`src/rtl/ro_ram_reader.sv`:
```
// Drains the ring-oscillator sample RAM over port B and sends each word as four bytes, MSB first, on a valid/ready stream.
// Optional stream header is built when RO_READER_HEADER_EN is defined.
module ro_ram_reader #(
  parameter int ADDR_W     = 13,
  parameter int RD_LATENCY = 1
) (
  input  logic              read_clk,
  input  logic              rst,
  input  logic              start,
  input  logic [ADDR_W:0]   sample_count,
  output logic              ram_en,
  output logic [ADDR_W-1:0] ram_addr,
  input  logic [31:0]       ram_dout,
  output logic [7:0]        tx_data,
  output logic              tx_valid,
  input  logic              tx_ready,
  output logic              busy,
  output logic              done
);

  typedef enum logic [2:0] {
    S_IDLE = 3'd0,
`ifdef RO_READER_HEADER_EN
    S_HDR  = 3'd1,
`endif
    S_RD   = 3'd2,
    S_WAIT = 3'd3,
    S_SEND = 3'd4,
    S_FIN  = 3'd5
  } state_t;

  localparam logic [ADDR_W:0] MAX_CNT = {1'b1, {ADDR_W{1'b0}}};

  state_t              state_q, state_d;
  logic [ADDR_W:0]     remaining_q, remaining_d;
  logic [ADDR_W-1:0]   addr_q, addr_d;
  logic [31:0]         shift_q, shift_d;
  logic [1:0]          byte_q, byte_d;
  logic [1:0]          wait_q, wait_d;
  logic                zero_q, zero_d;

`ifdef RO_READER_HEADER_EN
  logic [31:0] hdr_cnt;
  assign hdr_cnt = 32'(remaining_q);
`endif

  always_ff @(posedge read_clk) begin
    if (rst) begin
      state_q     <= S_IDLE;
      remaining_q <= '0;
      addr_q      <= '0;
      shift_q     <= '0;
      byte_q      <= '0;
      wait_q      <= '0;
      zero_q      <= 1'b0;
    end else begin
      state_q     <= state_d;
      remaining_q <= remaining_d;
      addr_q      <= addr_d;
      shift_q     <= shift_d;
      byte_q      <= byte_d;
      wait_q      <= wait_d;
      zero_q      <= zero_d;
    end
  end

  always_comb begin
    state_d     = state_q;
    remaining_d = remaining_q;
    addr_d      = addr_q;
    shift_d     = shift_q;
    byte_d      = byte_q;
    wait_d      = wait_q;
    zero_d      = zero_q;
    ram_en      = 1'b0;
    tx_valid    = 1'b0;
    tx_data     = 8'h00;
    busy        = 1'b1;
    done        = 1'b0;

    case (state_q)
      S_IDLE: begin
        busy = 1'b0;
        if (start) begin
          remaining_d = sample_count[ADDR_W] ? MAX_CNT : sample_count;
          addr_d      = '0;
          byte_d      = '0;
`ifdef RO_READER_HEADER_EN
          state_d = S_HDR;
`else
          if (remaining_d != '0) begin
            state_d = S_RD;
          end else begin
            state_d = S_FIN;
            zero_d  = 1'b1;
          end
`endif
        end
      end
`ifdef RO_READER_HEADER_EN
      S_HDR: begin
        tx_valid = 1'b1;
        case (byte_q)
          2'd0:    tx_data = 8'hA5;
          2'd1:    tx_data = 8'h5A;
          2'd2:    tx_data = hdr_cnt[15:8];
          default: tx_data = hdr_cnt[7:0];
        endcase
        if (tx_ready) begin
          byte_d = byte_q + 2'd1;
          if (byte_q == 2'd3) state_d = (remaining_q != '0) ? S_RD : S_FIN;
        end
      end
`endif
      S_RD: begin
        ram_en  = 1'b1;
        wait_d  = 2'(RD_LATENCY - 1);
        state_d = S_WAIT;
      end
      S_WAIT: begin
        if (wait_q == 2'd0) begin
          shift_d = ram_dout;
          byte_d  = '0;
          state_d = S_SEND;
        end else begin
          wait_d = wait_q - 2'd1;
        end
      end
      S_SEND: begin
        tx_valid = 1'b1;
        tx_data  = shift_q[31:24];
        if (tx_ready) begin
          shift_d = {shift_q[23:0], 8'h00};
          byte_d  = byte_q + 2'd1;
          if (byte_q == 2'd3) begin
            remaining_d = remaining_q - 1'b1;
            // addr stops on the last word so it never wraps within a drain
            if (remaining_q != 1) begin
              addr_d  = addr_q + 1'b1;
              state_d = S_RD;
            end else begin
              state_d = S_FIN;
            end
          end
        end
      end
      S_FIN: begin
        // a zero-length drain lingers here one cycle so busy shows and done lands two cycles after start
        if (zero_q) begin
          zero_d = 1'b0;
        end else begin
          done    = 1'b1;
          busy    = 1'b0;
          state_d = S_IDLE;
        end
      end
      default: state_d = S_IDLE;
    endcase
  end

  assign ram_addr = addr_q;

endmodule

```
`config.mk`:
```
export PLATFORM = ihp-sg13g2
export DESIGN_NAME = ro_ram_reader
export DESIGN_NICKNAME = d
export VERILOG_FILES = /design/src/rtl/ro_ram_reader.sv
export SDC_FILE = /design/constraint.sdc
export NUM_CORES = 1
export LEC_CHECK = 0
export BUFFER_PORTS_ARGS = -buffer_cell sg13g2_buf_2
export CELL_PAD_IN_SITES_DETAIL_PLACEMENT = 1
export CELL_PAD_IN_SITES_GLOBAL_PLACEMENT = 2
export CORE_MARGIN = 20
export CORE_UTILIZATION = 40
export CTS_BUF_LIST = sg13g2_buf_8
export DETAILED_ROUTE_END_ITERATION = 12
export GPL_ROUTABILITY_DRIVEN = 0
export PLACE_DENSITY = 0.94
export SYNTH_ARGS = -nofsm -noshare
export SYNTH_HDL_FRONTEND = slang
export SYNTH_SLANG_ARGS = --single-unit
```
`constraint.sdc`:
```
create_clock -name read_clk -period 4.2 [get_ports read_clk]
set_clock_uncertainty 0.1 [all_clocks]
set_input_delay 0.84 -clock read_clk [delete_from_list [all_inputs] [get_ports read_clk]]
set_output_delay 0.84 -clock read_clk [all_outputs]
set_load 0.01 [all_outputs]
```
* Word-level counts from Yosys, hierarchy flattened *
Cells that the tools add are included.
Widths: inputs -> output; s select.

cells by class
  $add $sub $neg = 4
  equal/unequal tests = 14
  mux-type cells = 37
  reductions and logical operators = 15

operator list
  kind                   number
  $mux 32                2
  $pmux 32 s2            1
  $mux 14                4
  $mux 13                4
  $pmux 14 s2            1
  $pmux 13 s2            1
  $mux 3                 7
  $ne 2x2->1 const B     8
  $pmux 3 s5             1
  $ne 14x1->1 const B    1
  $reduce_bool 14->1     1
  $sub 14x1->14 const B  1
  $add 13x1->13 const B  1
  $reduce_and 5->1       2
  $mux 2                 4
  $mux 8                 1
  $reduce_and 4->1       2
  $reduce_bool 2->1      4
  $mux 1                 7
  $eq 3x2->1 const B     2
  $eq 3x3->1 const B     2
  $pmux 2 s3             1
  $reduce_and 3->1       2
  $pmux 1 s2             2
  other kinds (8)        8

storage, ports and cells
  bits in registers = 67
  bits of input ports = 50
  output and inout port bits = 25

* Depth between registers and ports, before layout *
Gate-level depths: netlist of the first run.

  word-level depth = 5
  gate-level depth with buffers = 10
  depth with buffers taken out = 6

* Worst setup path after synthesis of the first run *
Ideal clock, no wire load.

  path type = input -> register
  start = input port tx_ready
  end = register addr_q[12], in the netlist ram_addr[12]
  setup time = 0.122 ns
  arrival time = 1.727 ns
  data required time = 3.978 ns
  path slack = 2.251 ns
  stages = 6
  path buffers = 1
  cell sequence = nand4_1 -> a21o_1 -> buf_1 -> or4_1 -> nor3_1 -> mux2_1

on the way
  word-level cells in the longest chain between the ends = 2

RTL lines
  item                               RTL line  source
  start, declared                    16        input logic tx_ready,
  $ne 2x2->1 (no source line)        n/a
  $reduce_and 5->1 (no source line)  n/a
  end signal, assigned               59        addr_q <= addr_d;
  end, declared                      36        logic [ADDR_W-1:0] addr_q, addr_d;

No other way between the ends.
A chain may end at the register's enable or synchronous reset.

* Worst setup path in the final report of the first run *
  start = register state_q[2]
  end = output port tx_data[4]

on the way
  word-level cells in the longest chain between the ends = 2

RTL lines
  item                    RTL line  source
  start, declared         34        state_t state_q, state_d;
  start signal, assigned  57        state_q <= state_d;
  $eq 3x3->1              81        case (state_q)
  $mux 8                  81
  end, declared           14        output logic [7:0] tx_data,

No other way between the ends.

==> results.yml, run 1 <==
worst_setup_path:
  crit_chain: "nor2b_2 > nand2_2 > inv_1 > buf_1 > and2_1 > buf_2"
  critical-path-top-delay-family: "simple AND/OR/NAND/NOR gates"
  r2r_cells: 10
  cp_slowest_cell: "dfrbpq_1"
  critical-path-max-stage-delay_ps: 240
  cp_data_required_time_ps: 3260
  critPathBufInv: 3
  cp-start-kind: "register"
  endpoint_kind: "output port"
  r2r_slack_ps: 2090
  rr_startpoint: "state_q[0]"
  crit_path_max_fanout: 8
  rr_endpoint: "shift_q[27]"
  criticalPathCategory: "reg2out"
  cp.arrival_ps: 1290
pwr:
  power_density_nw_per_um2: 253.7
  vdd_drop_max_mv: 3.975
  leakagePower_nw: 504.5
layout:
  insertedDiodeCount: 0
  design_area_sq_um: 8658
  syn2layout_area_growth_pct: 21.92
  drive_gt1_frac: 0.1499
  nets: 666
timing:
  rsz0062_at_grt: "false"
  post-route-min-period_ps: 2235
  drv_fanout: 1
  period_share: 0.5320
  tightest_slew_ps: 416.0
  hold_viol: 0
  finalSetupViolations: 0
  max_freq_mhz: 447.5
  max_slew_margin: 0.8341
  final_max_slew_viol_count: 0
  finalSetupTns_ps: 0
placed_design:
  placed_area_sq_um: 8187
  hpwl_mm: 12.39
  port_buffers: 74
yosys:
  synth_area_sq_um: 7102
  synth-seq-cells: 67
  ys_types: 31
  seq_area_frac_synth: 0.4622
  syn_area_per_cell_sq_um: 15.54
  yosysWarnings: 1
  syn_inst: 457
  yosys_most_used_dff: "dfrbpq_1"
floorplan:
  tapCellCount: 0
  rows: 34
  coreArea_sq_um: 17090
  die_area_sq_um: 30010
  initial_core_util: 0.4156
  die_w_um: 173.2
  chipHeight_um: 173.2
  pin_count: 75
global_routing:
  grt_util_metal4: 0
  use_metal2: 0.1857
  grt_max_degree: 17
  track_usage: 0.07174
  grtUsagemetal3: 0.1103
  antenna_found_initial: 0
  grt_pass1_wl_mm: 25.11
  grt_pass1_vias: 3839
  busiest_layer: "Metal2"
  grt_remaining_overflow: 0
drt:
  wl_per_cell_um: 24.80
  drt_first_pass_iters: 4
  drc: 0
  wirelength_mm: 15.55
  final_antenna_net_count: 0
  drt_iter0_markers: 157
  routed-via-count: 3556
  vias_per_cell: 5.671
clock_network:
  clkTransAtPathRegs_ps: 30
  ctsResizeCount: 0
  clkSinkCount: 67
  tritoncts: "built"
  clockBufferDepth: 2
  clk_latency_ps: 230
  postCtsSetupBuffers: 0
  holdBufCountCts: 0
  cts_root_buf: "buf_8"
  htree_levels: 4
  cts_made_buffers: 17
run_status:
  violations: "max-fanout violations"
  outcome: "finished with violations"
min_path:
  hold_class: "reg2reg"
  holdPathEnd: "wait_q[1]"
  holdPathStages: 2
  holdCritStartpoint: "wait_q[1]"
job:
  drv_cap: 0
## cell usage after synthesis, types with 9 or more instances
| master | instances | area share |
|---|---|---|
| nand2b_1 | 15 | 0.019 |
| buf_1 | 23 | 0.024 |
| nor4_1 | 10 | 0.015 |
| nor2_1 | 88 | 0.090 |
| o21ai_1 | 24 | 0.031 |
| dfrbpq_1 | 67 | 0.46 |
| or2_1 | 9 | 0.011 |
| nor3_1 | 37 | 0.047 |
| inv_1 | 15 | 0.011 |
| and2_1 | 15 | 0.019 |
| buf_2 | 10 | 0.013 |
| mux2_1 | 33 | 0.084 |
| nand3_1 | 9 | 0.011 |
| a22oi_1 | 19 | 0.029 |
| a21o_1 | 10 | 0.018 |
| a21oi_1 | 22 | 0.028 |
| nand2_1 | 11 | 0.011 |
## logic make-up (layout without fill, tap and decap cells)
kind of cell / Yosys count / in the layout / synth area share
DFF: 67 / 67 / 0.4622
buffers and inverters: 52 / 156 / 0.05851
AOI/OAI and AO/OA: 80 / 80 / 0.1159
and+or+nand+nor: 224 / 224 / 0.2780
muxes: 33 / 33 / 0.08432
other: 1 / 67 / 0.001022
## worst register-to-register path, stage by stage, from the launching register on
cell      delay (ps)
dfrbpq_1         270
inv_1            200
nand2_2           60
buf_1            200
buf_1            210
buf_1            230
buf_1            200
buf_1            210
mux2_1           200
nor2_1            70
nor3_1            40
## worst max path at each step
stage | from | slack [ps] | to | cells past startpoint
after detailed placement | tx_ready | 1870 | ram_addr[8] | 6
after floorplan | tx_ready | 2250 | ram_addr[12] | 6
after global placement | tx_ready | 1930 | ram_addr[7] | 6
after CTS | state_q[2] | 1910 | tx_data[4] | 6
final | state_q[2] | 1970 | tx_data[4] | 6
after global routing | state_q[2] | 1800 | tx_data[2] | 6
## routing by layer
layer / wire (um) / vias up
Metal1: - / 1900
Metal2: 8633 / 1627
Metal3: 6693 / 29
Metal4: 223 / 0
Metal5: 0 / -
## through the flow
| stage | utilization | hold WS (ps) | total power (W) | setup slack [ps] | std cells |
|---|---|---|---|---|---|
| finish | 0.5067 | 203.5 | 0.002196 | 1965 | 627 |
| global route | 0.5067 | 220.4 | 0.002316 | 1804 | 627 |
| CTS | 0.5067 | 205.4 | 0.002207 | 1914 | 627 |
| detailed placement | 0.4791 | 195.8 | 0.001705 | 1871 | 597 |
| global placement | 0.4791 | 191.2 | 0.001686 | 1927 | 597 |
| floorplan | - | 176.4 | 0.001551 | 2251 | 523 |
## where the power goes
group	total, W	internal, W	switching, W
sequential	0.00109	0.00103	0.0000582
combinational	0.000607	0.000245	0.000362
clock	0.000499	0.000303	0.000195
total	0.00220	0.00158	0.000616
## placed cells by master (no fill, tap or decap), drive strengths merged, types with 15 or more instances in the layout
cell type    n
nor2        88
a22oi       19
o21ai       24
dfrbpq      67
a21oi       22
nor3        37
buf        128
mux2        33
tiehi       67
and2        15
inv         28
nand2b      15
## sequential cells by signal (all words and copies together), names as in the netlist
register	cells
wait_q	2
ram_addr	13
state_q	3
remaining_q	14
zero_q	1
byte_q	2
shift_q	32
## layout make-up
type	count	area, sq um
fillers	1226	8430
flip-flops and latches	67	3282
multi-input cells	337	3397
clock inverters	13	70.76
inverters	15	81.65
clock buffers	17	401.0
tie cells	67	486.3
repair buffers	111	939.9
Power figures use the tool's default switching activity.
==> run 2: changes to the inputs <==
Settings changed: ABC_AREA set to 1, CORE_UTILIZATION 40 to 36, PLACE_DENSITY 0.94 to 0.89.
Clock period 4.2 ns to 2.15 ns, I/O delays scaled along.
==> results.yml, run 2 <==
drt:
  wirelength_mm: 14.79
  drt_iter0_markers: 155
  wl_per_cell_um: 22.78
  routed-via-count: 3463
  vias_per_cell: 5.336
  drt_first_pass_iters: 4
  drc: 0
  final_antenna_net_count: 0
worst_setup_path:
  critical-path-max-stage-delay_ps: 220
  criticalPathCategory: "reg2out"
  critPathBufInv: 3
  critical-path-top-delay-family: "buffers and inverters"
  cp-start-kind: "register"
  cp_data_required_time_ps: 1620
  cp.arrival_ps: 1230
  crit_chain: "nor2_2 > nand2_1 > buf_1 > buf_1 > nor2b_1 > buf_2"
  endpoint_kind: "output port"
  cp_common_cell: "buf_1"
  crit_path_max_fanout: 8
  cp_slowest_cell: "dfrbpq_1"
floorplan:
  pin_count: 75
  rows: 35
  die_w_um: 176.9
  die_area_sq_um: 31280
  chipHeight_um: 176.9
  coreArea_sq_um: 18040
  tapCellCount: 0
  initial_core_util: 0.3739
yosys:
  yosys_most_used_dff: "dfrbpq_1"
  yosysMostFrequentCell: "a21oi_1"
  synth_top_area_share: 0.4867
  syn_area_per_cell_sq_um: 14.44
  seq_area_frac_synth: 0.4867
  yosysTopAreaCell: "dfrbpq_1"
  yosysWarnings: 1
  synthTopCellsByCount: "86 x a21oi_1, 67 x dfrbpq_1, 52 x o21ai_1, 45 x nor2_1, 44 x nor2b_1"
  ys_types: 28
  synth-seq-cells: 67
  ys_top_cells_by_area: "dfrbpq_1 49%, a21oi_1 12%, o21ai_1 7.0%"
  syn_inst: 467
  synth_area_sq_um: 6744
timing:
  finalSetupViolations: 0
  tightest_slew_ps: 247.6
  finalSetupTns_ps: 0
  max_freq_mhz: 568.6
  drv_fanout: 1
  final_max_slew_viol_count: 0
  hold_viol: 0
  rsz0062_at_grt: "false"
  max_slew_margin: 0.9013
  period_share: 0.8180
  post-route-min-period_ps: 1759
min_path:
  hold_class: "reg2reg"
run_status:
  violations: "max-fanout violations"
  outcome: "finished with violations"
layout:
  largest_reg_flops: 32
  fin_util: 0.4652
  nets: 688
  insertedDiodeCount: 0
  syn2layout_area_growth_pct: 24.40
  largest-register: "shift_q"
  final_common_cell: "a21oi_1"
  final_cell_mix: "86 x a21oi_1, 76 x buf_2, 67 x dfrbpq_1, 67 x tiehi, 52 x o21ai_1"
  drive_gt1_frac: 0.1602
clock_network:
  postCtsSetupBuffers: 0
  clockBufferDepth: 2
  clk_latency_ps: 230
  clkSinkCount: 67
  holdBufCountCts: 0
  clkTransAtPathRegs_ps: 30
  cts_root_buf: "buf_8"
  htree_levels: 4
  tritoncts: "built"
  ctsResizeCount: 0
  cts_made_buffers: 17
global_routing:
  grt_max_degree: 17
  track_usage: 0.06729
  antenna_found_initial: 0
  grt_remaining_overflow: 0
  grt_pass1_wl_mm: 24.06
  grt_pass1_vias: 3813
pwr:
  leakagePower_nw: 572.6
  power_density_nw_per_um2: 540.6
  vdd_drop_max_mv: 4.469
placed_design:
  port_buffers: 74
  hpwl_mm: 11.98
job:
  drv_cap: 0
[run 2: cell count changes in the layout (fill, tap and decap cells not counted), moves of 9 or more]
cell,before,now
nor2_1,88,45
a21oi_1,22,86
and2_1,15,2
mux2_1,33,0
nand2_1,11,30
o21ai_1,24,52
nand2b_1,15,4
a22oi_1,19,1
or2_1,9,0
inv_1,28,51
nor2b_1,4,44
[run 2: cell families (layout without fill, tap and decap cells)]
group	count (synthesis)	count (layout)	share of synthesized area
compound gates	145	145	0.1993
simple gates	186	186	0.2389
flops	67	67	0.4867
xor+xnor	1	1	0.002152
buf+inv	67	183	0.07183
other cells	1	67	0.001076
[run 2: worst paths after layout]
kind,from,to,slack [ps],depth (start not counted)
setup / recovery,state_q[0],tx_data[2],390,6
hold / removal,wait_q[1],wait_q[1],180,2
setup reg to reg,state_q[0],remaining_q[3],600,10
hold reg to reg,wait_q[1],wait_q[1],180,2
[run 2: tightest hold or removal path, stage by stage, from the launching register on]
cell	delay, ps
dfrbpq_1	170
inv_1	40
nor3_1	40
[run 2: cell type report]
class	count	area, sq um
Clock inverter	13	70.76
Timing Repair Buffer	113	958.0
Sequential cell	67	3282
Inverter	40	221.4
Multi-Input combinational cell	332	2970
Tie cell	67	486.3
Clock buffer	17	401.0
Fill cell	1336	9645
[run 2: power breakdown]
group	total (W)	internal [W]	switching, W
Clock	0.000967	0.000593	0.000374
Combinational	0.00129	0.000491	0.000799
Sequential	0.00228	0.00213	0.000151
Total	0.00454	0.00321	0.00132
[run 2: layer usage]
metal | vias to the layer above | wire (um) | track usage | part of all wire
Metal1 | 1914 | - | - | -
Metal2 | 1507 | 8267 | 0.1738 | 0.56
Metal3 | 42 | 6247 | 0.1024 | 0.42
Metal4 | 0 | 271 | 0.001607 | 0.018
Metal5 | - | 0 | 0 | 0
[run 2: per-stage QoR]
step | instances | worst slack, ps | hold WS [ps] | instance area, sq um | power [W]
3_5_place_dp | 619 | 435.0 | 178.1 | 7918 | 0.003584
3_3_place_gp | 619 | 498.4 | 171.5 | 7918 | 0.003550
4_1_cts | 649 | 331.5 | 186.6 | 8390 | 0.004571
5_1_grt | 649 | 246.8 | 209.0 | 8390 | 0.004818
2_1_floorplan | 533 | 747.0 | 157.7 | 7223 | 0.003240
6_report | 649 | 391.2 | 181.2 | 8390 | 0.004535
==> run 3: changes to the inputs <==
Clock period 2.15 ns to 1.76 ns, I/O delays scaled along.
==> results.yml, run 3 (synthesis results as in run 2) <==
drt:
  vias_per_cell: 5.345
  routed-via-count: 3490
  drt_first_pass_iters: 4
  drc: 0
  final_antenna_net_count: 0
  wl_per_cell_um: 23.31
  wirelength_mm: 15.22
  drt_iter0_markers: 140
job:
  drv_cap: 0
pwr:
  seqPwrFrac: 0.498
  internal_power_w: 0.003938
  p_sw_frac: 0.2949
  leakagePower_nw: 568.6
  switching_power_w: 0.001647
  clkPwrFrac: 0.213
  vdd_drop_max_mv: 8.379
  power_frac_comb: 0.289
  power_density_nw_per_um2: 662.6
timing:
  finalSetupViolations: 0
  holdWs_ps: 177.4
  max_slew_margin: 0.9112
  period_share: 0.8922
  post-route-min-period_ps: 1570
  worst_slack_ps: 189.7
  final_max_slew_viol_count: 0
  max_freq_mhz: 636.8
  hold_viol: 0
  tightest_slew_ps: 222.7
  finalSetupTns_ps: 0
  rsz0062_at_grt: "false"
  drv_fanout: 1
worst_setup_path:
  crit_chain: "nor2_2 > nand2_2 > buf_1 > buf_1 > nor2b_1 > buf_2"
  rr_startpoint: "state_q[2]"
  critical-path-max-stage-delay_ps: 210
  cp_common_cell: "buf_1"
  cp_data_required_time_ps: 1310
  cp.arrival_ps: 1120
  r2r_slack_ps: 200
  criticalPathCategory: "reg2out"
  r2r_cells: 11
  endpoint_kind: "output port"
  crit_path_max_fanout: 8
  rr_endpoint: "shift_q[24]"
  cp_slowest_cell: "dfrbpq_1"
  cp-start-kind: "register"
clock_network:
  clkSinkCount: 67
  cts_root_buf: "buf_8"
  clk_latency_ps: 230
  cts_made_buffers: 17
  holdBufCountCts: 0
  tritoncts: "built"
  clockBufferDepth: 2
  postCtsSetupBuffers: 0
  htree_levels: 4
  clkTransAtPathRegs_ps: 30
placed_design:
  hpwl_mm: 12.30
  port_buffers: 74
  placed_area_sq_um: 7953
  post-place-ws_ps: 180.5
floorplan:
  pin_count: 75
  chipHeight_um: 176.9
  die_area_sq_um: 31280
  die_w_um: 176.9
  initial_core_util: 0.3739
  coreArea_sq_um: 18040
  rows: 35
  tapCellCount: 0
layout:
  design_area_sq_um: 8430
  insertedDiodeCount: 0
  largest-register: "shift_q"
  drive_gt1_frac: 0.1669
  final_common_cell: "a21oi_1"
  nets: 692
  multiInputGateArea_sq_um: 2974
  final_cell_mix: "86 x a21oi_1, 80 x buf_2, 67 x dfrbpq_1, 67 x tiehi, 52 x o21ai_1"
  fin_util: 0.4674
  largest_reg_flops: 32
  syn2layout_area_growth_pct: 24.99
  ff_latch_area_sq_um: 3282
  fillCellCount: 1347
global_routing:
  track_usage: 0.06786
  grt_pass1_vias: 3790
  antenna_found_initial: 0
  grt_max_degree: 17
  grt_remaining_overflow: 0
  grt_pass1_wl_mm: 24.16
run_status:
  outcome: "finished with violations"
  violations: "max-fanout violations"
min_path:
  holdCritStartpoint: "wait_q[1]"
  holdPathEnd: "wait_q[1]"
  hold_class: "reg2reg"
  holdPathStages: 2
[run 3: critical path: cells and delay by family, from the launching register on]
kind,cells,cell delay [ps]
buffers and inverters,3,400
flip-flops,1,210
AND/OR/NAND/NOR,3,280
[run 3: power groups by stage]
stage / clock network, W / logic, W / registers, W
2_1_floorplan: 0 / 0.00122 / 0.00274
3_3_place_gp: 0 / 0.00155 / 0.00279
3_5_place_dp: 0 / 0.00161 / 0.00280
4_1_cts: 0.00122 / 0.00162 / 0.00278
5_1_grt: 0.00128 / 0.00183 / 0.00281
6_report: 0.00119 / 0.00161 / 0.00278
[run 3: per-stage QoR]
step	power [W]	cells
final	0.005586	653
after global routing	0.005928	653
after CTS	0.005622	653
after detailed placement	0.004408	623
after global placement	0.004344	623
after floorplan	0.003958	533
[run 3: how the worst max path moves through the flow]
stage,startpoint,end,cells past startpoint
3_3_place_gp,tx_ready,shift_q[28],8
2_1_floorplan,start,ram_addr[12],8
5_1_grt,state_q[0],tx_data[0],6
4_1_cts,state_q[0],tx_data[1],6
6_report,state_q[0],tx_data[0],6
3_5_place_dp,start,ram_addr[6],9
[run 3: timing repair]
| action | CTS | global route |
|---|---|---|
| endpoints found under the setup margin | 0 | 7 |
| hold endpoints to repair | 0 | 0 |
| gates resized for setup | 0 | 2 |
[run 3: layout make-up]
cell class,instances,area share
multi-input combinational,332,0.3528
timing repair buffer,117,0.1180
clock buffer,17,0.04757
inverter,40,0.02626
tie,67,0.05768
sequential,67,0.3894
clock inverter,13,0.008394
[run 3: metal layers]
metal | track usage | up-vias | wire [um]
Metal1 | - | 1921 | -
Metal2 | 0.1785 | 1553 | 8736
Metal3 | 0.1021 | 16 | 6436
Metal4 | 0 | 0 | 47
Metal5 | 0 | - | 0
